### src/rtl/step_sequencer_pkg.sv
// Shared definitions for the step sequencer: FSM state encoding, stage index width
// and the stage one-hot decode.
package step_seq_pkg;

    localparam int IDX_W     = 3;
    localparam int MAX_STAGE = 8;

    typedef enum logic [2:0] {
        IDLE      = 3'd0,
        LAUNCH    = 3'd1,
        WAIT_DONE = 3'd2,
        WAIT_TICK = 3'd3,
        HALT      = 3'd4
    } state_t;

    function automatic logic [MAX_STAGE-1:0] stage_onehot(input logic [IDX_W-1:0] idx);
        logic [MAX_STAGE-1:0] v;
        v      = {MAX_STAGE{1'b0}};
        v[idx] = 1'b1;
        return v;
    endfunction

endpackage

### src/rtl/step_sequencer_timer.sv
// Step period counter: counts 0..STEP_CYCLES-1 while enabled and flags the last
// cycle of each period; holds its value while disabled.
module step_period_timer #(
    parameter int STEP_CYCLES = 1000
) (
    input  logic clk,
    input  logic rst,
    input  logic clr,
    input  logic en,
    output logic tick
);
    localparam int CW = $clog2(STEP_CYCLES);
    localparam logic [CW-1:0] LAST = CW'(STEP_CYCLES - 1);

    logic [CW-1:0] count;

    // Period counter with wrap at the end of each step
    always_ff @(posedge clk) begin
        if (rst || clr) begin
            count <= {CW{1'b0}};
        end else if (en) begin
            if (count == LAST) begin
                count <= {CW{1'b0}};
            end else begin
                count <= count + CW'(1);
            end
        end
    end

    assign tick = en && (count == LAST);

endmodule

### src/rtl/step_sequencer.sv
// Per-time-step controller: launches N_STAGE compute stages in order once per
// step period, flags period overruns and halts on a stage that never finishes.
module step_sequencer
    import step_seq_pkg::*;
#(
    parameter int N_STAGE     = 4,
    parameter int STEP_CYCLES = 1000,
    parameter int TIMEOUT     = 255
) (
    input  logic               clk,
    input  logic               rst,
    input  logic               start_user,
    input  logic               stop_user,
    input  logic [N_STAGE-1:0] stage_done,
    output logic [N_STAGE-1:0] stage_sta,
    output logic               step_done,
    output logic [31:0]        step_count,
    output logic               busy,
    output logic               overrun,
    output logic               timeout_err,
    output logic [2:0]         err_stage
);
    localparam int TW = $clog2(TIMEOUT + 1);
    localparam logic [TW-1:0]    T_LAST   = TW'(TIMEOUT - 1);
    localparam logic [IDX_W-1:0] IDX_LAST = IDX_W'(N_STAGE - 1);

    state_t             state, state_nx;
    logic [IDX_W-1:0]   idx, idx_nx;
    logic [TW-1:0]      tcnt;
    logic [N_STAGE-1:0] sel;
    logic               stop_pending;
    logic               tick;
    logic               in_step;
    logic               start_evt;
    logic               done_hit;
    logic               complete;
    logic               expired;

    assign sel       = N_STAGE'(stage_onehot(idx));
    assign busy      = (state != IDLE) && (state != HALT);
    assign in_step   = (state == LAUNCH) || (state == WAIT_DONE);
    assign start_evt = !busy && start_user;
    // Only the bit of the stage being waited on counts; done beats timeout.
    assign done_hit  = (state == WAIT_DONE) && ((stage_done & sel) != {N_STAGE{1'b0}});
    assign complete  = done_hit && (idx == IDX_LAST);
    assign expired   = (state == WAIT_DONE) && !done_hit && (tcnt == T_LAST);
    assign stage_sta = (state == LAUNCH) ? sel : {N_STAGE{1'b0}};

    step_period_timer #(
        .STEP_CYCLES(STEP_CYCLES)
    ) u_timer (
        .clk (clk),
        .rst (rst),
        .clr (start_evt),
        .en  (busy),
        .tick(tick)
    );

    // Next-state and stage index selection
    always_comb begin
        state_nx = state;
        idx_nx   = idx;
        case (state)
            IDLE, HALT: begin
                if (start_user) begin
                    state_nx = LAUNCH;
                    idx_nx   = {IDX_W{1'b0}};
                end else begin
                    state_nx = state;
                end
            end
            LAUNCH: begin
                state_nx = WAIT_DONE;
            end
            WAIT_DONE: begin
                if (complete) begin
                    state_nx = WAIT_TICK;
                    idx_nx   = {IDX_W{1'b0}};
                end else if (done_hit) begin
                    state_nx = LAUNCH;
                    idx_nx   = idx + IDX_W'(1);
                end else if (expired) begin
                    state_nx = HALT;
                end else begin
                    state_nx = WAIT_DONE;
                end
            end
            WAIT_TICK: begin
                if (tick) begin
                    state_nx = stop_pending ? IDLE : LAUNCH;
                end else begin
                    state_nx = WAIT_TICK;
                end
            end
            default: begin
                state_nx = IDLE;
                idx_nx   = {IDX_W{1'b0}};
            end
        endcase
    end

    // State, timeout counter and sticky status registers
    always_ff @(posedge clk) begin
        if (rst) begin
            state        <= IDLE;
            idx          <= {IDX_W{1'b0}};
            tcnt         <= {TW{1'b0}};
            stop_pending <= 1'b0;
            step_done    <= 1'b0;
            step_count   <= 32'd0;
            overrun      <= 1'b0;
            timeout_err  <= 1'b0;
            err_stage    <= 3'd0;
        end else begin
            state     <= state_nx;
            idx       <= idx_nx;
            step_done <= complete;
            if (state == LAUNCH) begin
                tcnt <= {TW{1'b0}};
            end else if (state == WAIT_DONE) begin
                tcnt <= tcnt + TW'(1);
            end
            if (start_evt) begin
                stop_pending <= 1'b0;
                step_count   <= 32'd0;
                overrun      <= 1'b0;
                timeout_err  <= 1'b0;
                err_stage    <= 3'd0;
            end else begin
                if (complete) begin
                    step_count <= step_count + 32'd1;
                end
                // A tick before the step finished is dropped; stepping carries on.
                if (tick && in_step) begin
                    overrun <= 1'b1;
                end
                if (expired) begin
                    timeout_err <= 1'b1;
                    err_stage   <= idx;
                end
                if (busy && stop_user) begin
                    stop_pending <= 1'b1;
                end
            end
        end
    end

endmodule

### config.mk
export PLATFORM = asap7
export DESIGN_NAME = step_sequencer
export DESIGN_NICKNAME = d
export VERILOG_FILES = /design/src/rtl/step_sequencer_pkg.sv /design/src/rtl/step_sequencer_timer.sv /design/src/rtl/step_sequencer.sv
export SDC_FILE = /design/constraint.sdc
export NUM_CORES = 1
export LEC_CHECK = 0
export BUFFER_PORTS_ARGS = -buffer_cell BUFx2_ASAP7_75t_R
export CORE_ASPECT_RATIO = 1.75
export CORE_MARGIN = 2
export CORE_UTILIZATION = 25
export CORNER = BC
export CTS_CLUSTER_DIAMETER = 40
export DETAILED_ROUTE_END_ITERATION = 16
export PLACE_DENSITY_LB_ADDON = 0.1
export SETUP_SLACK_MARGIN = 2.0
export SLEW_MARGIN = 20
export SYNTH_ARGS = -nofsm -noshare
export SYNTH_HDL_FRONTEND = slang
export SYNTH_SLANG_ARGS = --single-unit
### constraint.sdc
# times in ps, capacitances in fF
create_clock -name clk -period 415 [get_ports clk]
set_clock_uncertainty 5 [all_clocks]
set_input_delay 83 -clock clk [delete_from_list [all_inputs] [get_ports clk]]
set_output_delay 83 -clock clk [all_outputs]
set_load 2 [all_outputs]
==> results by group, run 1 <==
STA
  • FMAX: roughly 3.6 GHz
  • Setup-failing EPs final: 0
  • Max_slew headroom: 0.629
  • Minimum clock period: approximately 280 ps
  • Final Hold Viols: 0
  • Period utilization: 0.677
  • Fin. max-slew vios: 0
  • Fin Setup TNS: 0 ps
  • RSZ-0062 raised after global routing: false
  • Worst-margin pin slew: around 120 ps

Run status
  • Run status: finished, final reports clean

Worst setup path
  • Crit path capture type: flip-flop
  • Crit path launch type: flip-flop
  • Kind of critical path: reg -> reg
  • Buf+Inv Stages, Crit Path: 2
  • Critical Path Slowest Stage Cell: DFFHQNx1
  • Crit path arrival time: 321 ps
  • R2r startpoint: idx[1]$_SDFFE_PP0P_
  • Worst r2r dst: step_count[26]$_SDFFE_PP0P_
  • CP required: around 450 ps
  • Crit path largest cell delay: ~56 ps
  • Worst-path fanout max: 13
  • CP Cell Sequence: INVx1 > AO21x1 > AOI211x1 > BUFx3 > OR3x1 > OA211x2 > AO21x1
  • CP top delay family: compound AO/OA/AOI/OAI gates
  • CP most frequent cell: AO21x1
  • R2R Setup Slk: about 130 ps
  • Worst r2r path cells: 7

Final layout
  • Fill count: about 900
  • Diode count: 0
  • Fin nets: 420
  • Layout area overhead: 18.6%
  • Share of cells above drive strength 1: 0.346
  • Final Non-Filler Cells: around 550
  • Multi-input logic area: approximately 25 sq um
  • Total area of sequential cells: 18.4 sq um
  • Fin area: 54.7 sq um

Power and ir drop
  • P_int: ~360 uW
  • Leakage: approximately 0.034 uW
  • Net Sw Power: between 100 and 150 uW
  • Gate power share: 0.077
  • Clock power share: 0.424
  • Sequential power share: 0.499
  • Max IR drop VDD: around 2800 uV
  • Sw frac: 0.237
  • Power Dens Cells: between 8000 and 9000 nW/um^2

Synth
  • Yosys warnings: 1
  • Area contributors post-synth: DFFHQNx1, OR3x1, AND3x1
  • Syn Inst Count: between 300 and 400
  • Top-count cell post-synth: DFFHQNx1
  • Commonest cells post-synth: DFFHQNx1, INVx1, OR3x1, AND3x1, AND2x2
  • Synth async-reset ratio: 0
  • Area share of the leading cell type in the synthesized netlist: 0.398
  • Unique masters post-synth: 28
  • Synth Flop Type: DFFHQNx1
  • FF+latch count, synth: 63
  • Seq/Total Area, Yosys: 0.398
  • Synth area leader: DFFHQNx1
  • Syn Std Cell Area: about 46 sq um
  • Syn avg cell area: 0.127 sq um
  • Post-synth net total: 370

Clocking
  • Setup repair bufs after CTS: 0
  • CTS hold repair buffers: 0
  • Clock Latency Late Sink: roughly 47 ps
  • Clock Path Buffers: 2
  • Clock sink count: between 60 and 70
  • Number of CTS-inserted buffers: 9
  • Reg clk slew, reported paths: between 15 and 20 ps
  • Root Driver: BUFx4
  • CTS tree: done
  • H-tree depth: 3
  • Post-CTS resize count: 0

Global route
  • Total global-route track usage: 0.0406
  • Vias in the first global route: between 3000 and 4000
  • Largest net degree at the start of global routing: 22
  • Global-route wire length before repair: between 1500 and 2000 um
  • Aggregate global routing overflow: 0

Floorplanning
  • Die Span Y: between 20 and 25 um
  • Die Wd: ~14 um
  • Core Region: around 180 sq um
  • Initial Util: 0.258
  • Num rows: 65
  • IO Pins: a little over 50
  • DIE AREA: between 300 and 400 sq um

Place
  • RD Place Congestion: 0.533
  • DP HPWL: 807 um
  • Number of port buffers: 50
  • DP Area: 52.8 sq um
  • Placed cells: approximately 530

Drt
  • Via density: around 5.8
  • Post-route ant nets: 0
  • WL final: between 1000 and 1500 um
  • M4 WL: around 72 um
  • Wire length per cell: between 1.5 and 2 um
  • DRC: 0
  • Vias: 3192
  • Initial DRC count: 17
  • Top sig layer: M5
  • Drt pass-1 iters: 2
  • Routed wl M3: approximately 540 um
  • M2 Wirelength: 389 um

Worst hold path
  • Hold Path Class: reg -> reg
  • Hold path start: timeout_err$_SDFFE_PP0P_
  • Hold endpoint: timeout_err$_SDFFE_PP0P_
  • Hold path depth: 1

Job
  • Max-cap violations: 0
## worst max path at each step
stage	startpoint	end	slack, ps	depth (start not counted)
floorplan	stage_done[0]	step_count[2]$_SDFFE_PP0P_	164	7
finish	idx[1]$_SDFFE_PP0P_	step_count[26]$_SDFFE_PP0P_	134	7
global placement	stage_done[0]	step_count[20]$_SDFFE_PP0P_	109	8
detailed placement	stage_done[0]	step_count[20]$_SDFFE_PP0P_	106	8
CTS	idx[1]$_SDFFE_PP0P_	step_count[26]$_SDFFE_PP0P_	133	7
global route	idx[1]$_SDFFE_PP0P_	step_count[25]$_SDFFE_PP0P_	123	6
## metrics by stage
stage	hold WS (ps)	total power, uW	utilization	setup WS (ps)
floorplan	29.5	273	-	164
global placement	32.2	280	0.295	109
detailed placement	32.3	279	0.295	106
CTS	32.6	474	0.306	133
global route	34.2	482	0.306	123
finish	32.0	470	0.306	134
## area by class of cell
| class | count | share of cell area |
|---|---|---|
| Clock buffer | 14 | 0.0338 |
| Clock inverter | 1 | 0.00133 |
| Inverter | 49 | 0.0392 |
| Multi-Input combinational cell | 236 | 0.449 |
| Sequential cell | 63 | 0.336 |
| Tap cell | 130 | 0.0693 |
| Timing Repair Buffer | 53 | 0.0714 |
## placed cells by master (no fill, tap or decap)
cell type and instances:
BUFx12 3, AND4x1 3, BUFx3 3, INVx1 49, INVx3 1, OR5x1 9, OR3x2 1, AOI21x1 7
AND2x4 2, AND3x1 32, NAND2x1 17, NOR2x1 8, OA211x2 7, OR4x1 16, BUFx4f 2, OR4x2 5
BUFx4 9, XNOR2x2 9, OR3x1 33, XNOR2x1 9, XOR2x2 1, BUFx2 50, OA222x2 1, DFFHQNx1 63
OAI21x1 15, AO211x2 2, OA21x2 7, OR2x2 14, AND2x2 25, OR3x4 2, AO21x1 8, AO32x1 1
AOI211x1 2
## power groups by stage
stage                     registers [uW]  logic, uW  clock network, uW
after floorplan                      242       30.7                  0
after global placement               243       36.9                  0
after detailed placement             243       36.7                  0
after CTS                            234       36.8                203
after global routing                 234       38.3                210
final                                234       36.2                199
## sequential cells by signal, summed over array words and instances, names as in the netlist, 3 cells and up
register       count
u_timer.count     10
idx                3
state              3
step_count        32
err_stage          3
tcnt               8
## kinds of logic after synthesis
family / Yosys count / share of synthesized area
and+or+nand+nor: 167 / 0.336
DFF: 63 / 0.398
buffers and inverters: 63 / 0.0686
AOI/OAI and AO/OA: 50 / 0.128
xor gates and xnor gates: 19 / 0.0689
## routing by layer
metal	global-route usage	vias up
M7	0	-
M6	0	0
M5	0.0155	0
M4	0.0180	41
M3	0.0842	118
M2	0.0794	1714
M1	-	1319
Power figures use the tool's default switching activity.
==> run 2, diff against run 1 <==
==> constraint.sdc (replaced) <==
# times in ps, capacitances in fF
create_clock -name clk -period 250 [get_ports clk]
set_clock_uncertainty 5 [all_clocks]
set_input_delay 50 -clock clk [delete_from_list [all_inputs] [get_ports clk]]
set_output_delay 50 -clock clk [all_outputs]
set_load 2 [all_outputs]
==> run 2 against run 1 <==
Final cell count is 5.1% higher. Worst hold slack worse by 21 ps. Clock power grew 150%. Count of clock-buffer cells in the layout is the same. Critical path type is now reg -> out. Flip-flop and latch count unchanged. First-iteration DRC count rose to 3.5 times the previous value. Sequential share of layout area is 2.1 points lower. Die area stayed put.
==> results by group, run 2 (synthesized netlist as in run 1, its figures left out) <==
Final layout
  • Diode count: 0 (unchanged)
  • Biggest registers after layout: step_count x32, u_timer.count x10, tcnt x8
  • Most common cell after layout, fill and taps aside: DFFHQNx1
  • Fin area: 58.4 sq um (+6.8%)
  • Commonest cells after routing, fill and taps aside: DFFHQNx1, BUFx2, INVx1
  • Largest Register: step_count
  • Layout area overhead: 26.7%
  • Flip-flop count of the largest register after layout: 32 (unchanged)
  • Fin nets: 447 (+6.4%)
  • Share of cells above drive strength 1: 0.390 (+0.0435)

STA
  • RSZ-0062 raised after global routing: false
  • Max_slew headroom: 0.834 (+0.205)
  • Fin. max-slew vios: 0 (unchanged)
  • Final setup margin: 10.4 ps (-124 ps)
  • Setup-failing EPs final: 0 (unchanged)
  • FMAX: 4.17 GHz
  • Minimum clock period: approximately 240 ps
  • Period utilization: 0.958
  • Final Hold Viols: 0 (unchanged)
  • Worst-margin pin slew: 53.3 ps (-65.6 ps)

Floorplanning
  • Initial Util: 0.258 (unchanged)
  • DIE AREA: 313 sq um (unchanged)
  • Die Span Y: 22.0 um (unchanged)
  • Core Region: 179 sq um (unchanged)
  • IO Pins: 51 (unchanged)
  • Die Wd: 14.3 um (unchanged)
  • Num rows: 65 (unchanged)

Global route
  • Global-route wire length before repair: 1690 um (+3.4%)
  • Total global-route track usage: 0.0416 (+0.000970)
  • Aggregate global routing overflow: 0 (unchanged)
  • Largest net degree at the start of global routing: 36 (+64%)
  • Vias in the first global route: 3283 (+5.2%)

Place
  • RD Place Congestion: 0.532 (-0.21%)
  • Number of port buffers: 50 (unchanged)
  • DP HPWL: 832 um (+3.1%)
  • DP Area: 54.9 sq um (+4.0%)
  • Worst slack at placement: -3.01 ps (-109 ps)

Drt
  • Vias: 3352 (+5.0%)
  • DRC: 0 (unchanged)
  • Via density: 5.84 (-0.11%)
  • Drt pass-1 iters: 2 (unchanged)
  • Initial DRC count: 60 (+43)
  • Wire length per cell: 1.86 um (-2.4%)
  • Post-route ant nets: 0 (unchanged)
  • WL final: 1070 um (+2.6%)

Worst setup path
  • R2r startpoint: step_count[12]$_SDFFE_PP0P_
  • Critical Path End: stage_sta[3]
  • Crit path launch type: flip-flop
  • Crit path arrival time: 185 ps (-136 ps)
  • CP Launch Point: idx[0]$_SDFFE_PP0P_
  • Worst-path fanout max: 6 (-7)
  • R2R Setup Slk: 11 ps (-123 ps)
  • Worst r2r dst: step_count[21]$_SDFFE_PP0P_
  • Worst r2r path cells: 6 (-1)
  • Crit path capture type: output pin
  • CP required: 195 ps (-260 ps)
  • Kind of critical path: reg -> out

Power and ir drop
  • P_int: 741 uW (+110%)
  • Gate power share: 0.070 (-0.007)
  • Sequential power share: 0.408 (-0.091)
  • Sw frac: 0.218 (-0.0189)
  • Max IR drop VDD: 4420 uV (+58%)
  • Leakage: 0.0389 uW (+16%)
  • Net Sw Power: 206 uW (+86%)
  • Clock power share: 0.522 (+0.098)
  • Power Dens Cells: 16200 nW/um^2 (+89%)

Clocking
  • Root Driver: BUFx4
  • Reg clk slew, reported paths: 19 ps (about the same)
  • Clock Latency Late Sink: 48 ps (about the same)
  • Number of CTS-inserted buffers: 9 (unchanged)
  • Clock Path Buffers: 2 (unchanged)
  • CTS tree: done
  • Clock sink count: 63 (unchanged)
  • H-tree depth: 3 (unchanged)

Worst hold path
  • Hold Path Class: in -> reg

Job
  • Max-cap violations: 0 (unchanged)

Run status
  • Run status: finished, final reports clean
## run 2: cell types whose count changed in the layout (fill, tap and decap cells not counted), sizes merged
cell | previous run | this run
BUF | 67 | 94
INV | 50 | 51
## run 2: worst min path at each step
stage / start / end / slack, ps / depth (start not counted)
floorplan: stop_pending$_SDFFE_PP0P_ / stop_pending$_SDFFE_PP0P_ / 30 / 1
global placement: overrun$_SDFFE_PP0P_ / overrun$_SDFFE_PP0P_ / 31 / 1
detailed placement: overrun$_SDFFE_PP0P_ / overrun$_SDFFE_PP0P_ / 32 / 1
CTS: rst / state[2]$_SDFFE_PP0P_ / 10 / 2
global route: rst / idx[1]$_SDFFE_PP0P_ / 9 / 2
finish: rst / idx[1]$_SDFFE_PP0P_ / 11 / 2
## run 2: layout make-up
cell class,count,area (sq um)
clock buffer,14,2.90
clock inverter,2,0.175
fill,933,121
inverter,49,2.14
multi-input combinational,236,24.6
sequential,63,18.4
tap,130,3.79
timing repair buffer,80,6.44
## run 2: metal layers
layer  vias up  GRT usage  routed length (um)
M7           -          0                   0
M1        1375          -                   -
M6           0          0                   0
M4          42     0.0152                  59
M3         112     0.0856                 543
M5           0     0.0170                  46
M2        1823     0.0838                 415
## run 2: timing repair
| item | CTS | global route |
|---|---|---|
| setup buffers | 2 | 2 |
| endpoints found under the setup margin | 1 | 15 |
| hold buffers | 0 | 0 |
| pin swaps | 0 | 1 |
| hold endpoints to repair | 0 | 0 |
| resized for setup | 1 | 0 |
## run 2: through the flow
stage	setup TNS (ps)	hold WS [ps]	instances	power [uW]	util
after floorplan	0	29.5	362	453	-
after global placement	-3.70	31.4	554	468	0.307
after detailed placement	-4.68	31.7	554	468	0.307
after CTS	0	10.3	572	953	0.325
after global routing	0	9.38	574	969	0.326
final	0	11.2	574	948	0.326
## run 2: critical path, cell delays in order (launching register included)
cell and delay [ps]:
DFFHQNx1 40, BUFx3 19, OR3x2 31, BUFx3 20, NOR2x1 9, BUFx2 16
## run 2: power groups by stage
stage                     Clock [uW]  Combinational (uW)  Sequential [uW]
final                            494                66.6              387
after global placement             0                66.5              402
after CTS                        499                66.5              387
after floorplan                    0                50.9              402
after global routing             511                70.5              387
after detailed placement           0                66.3              402
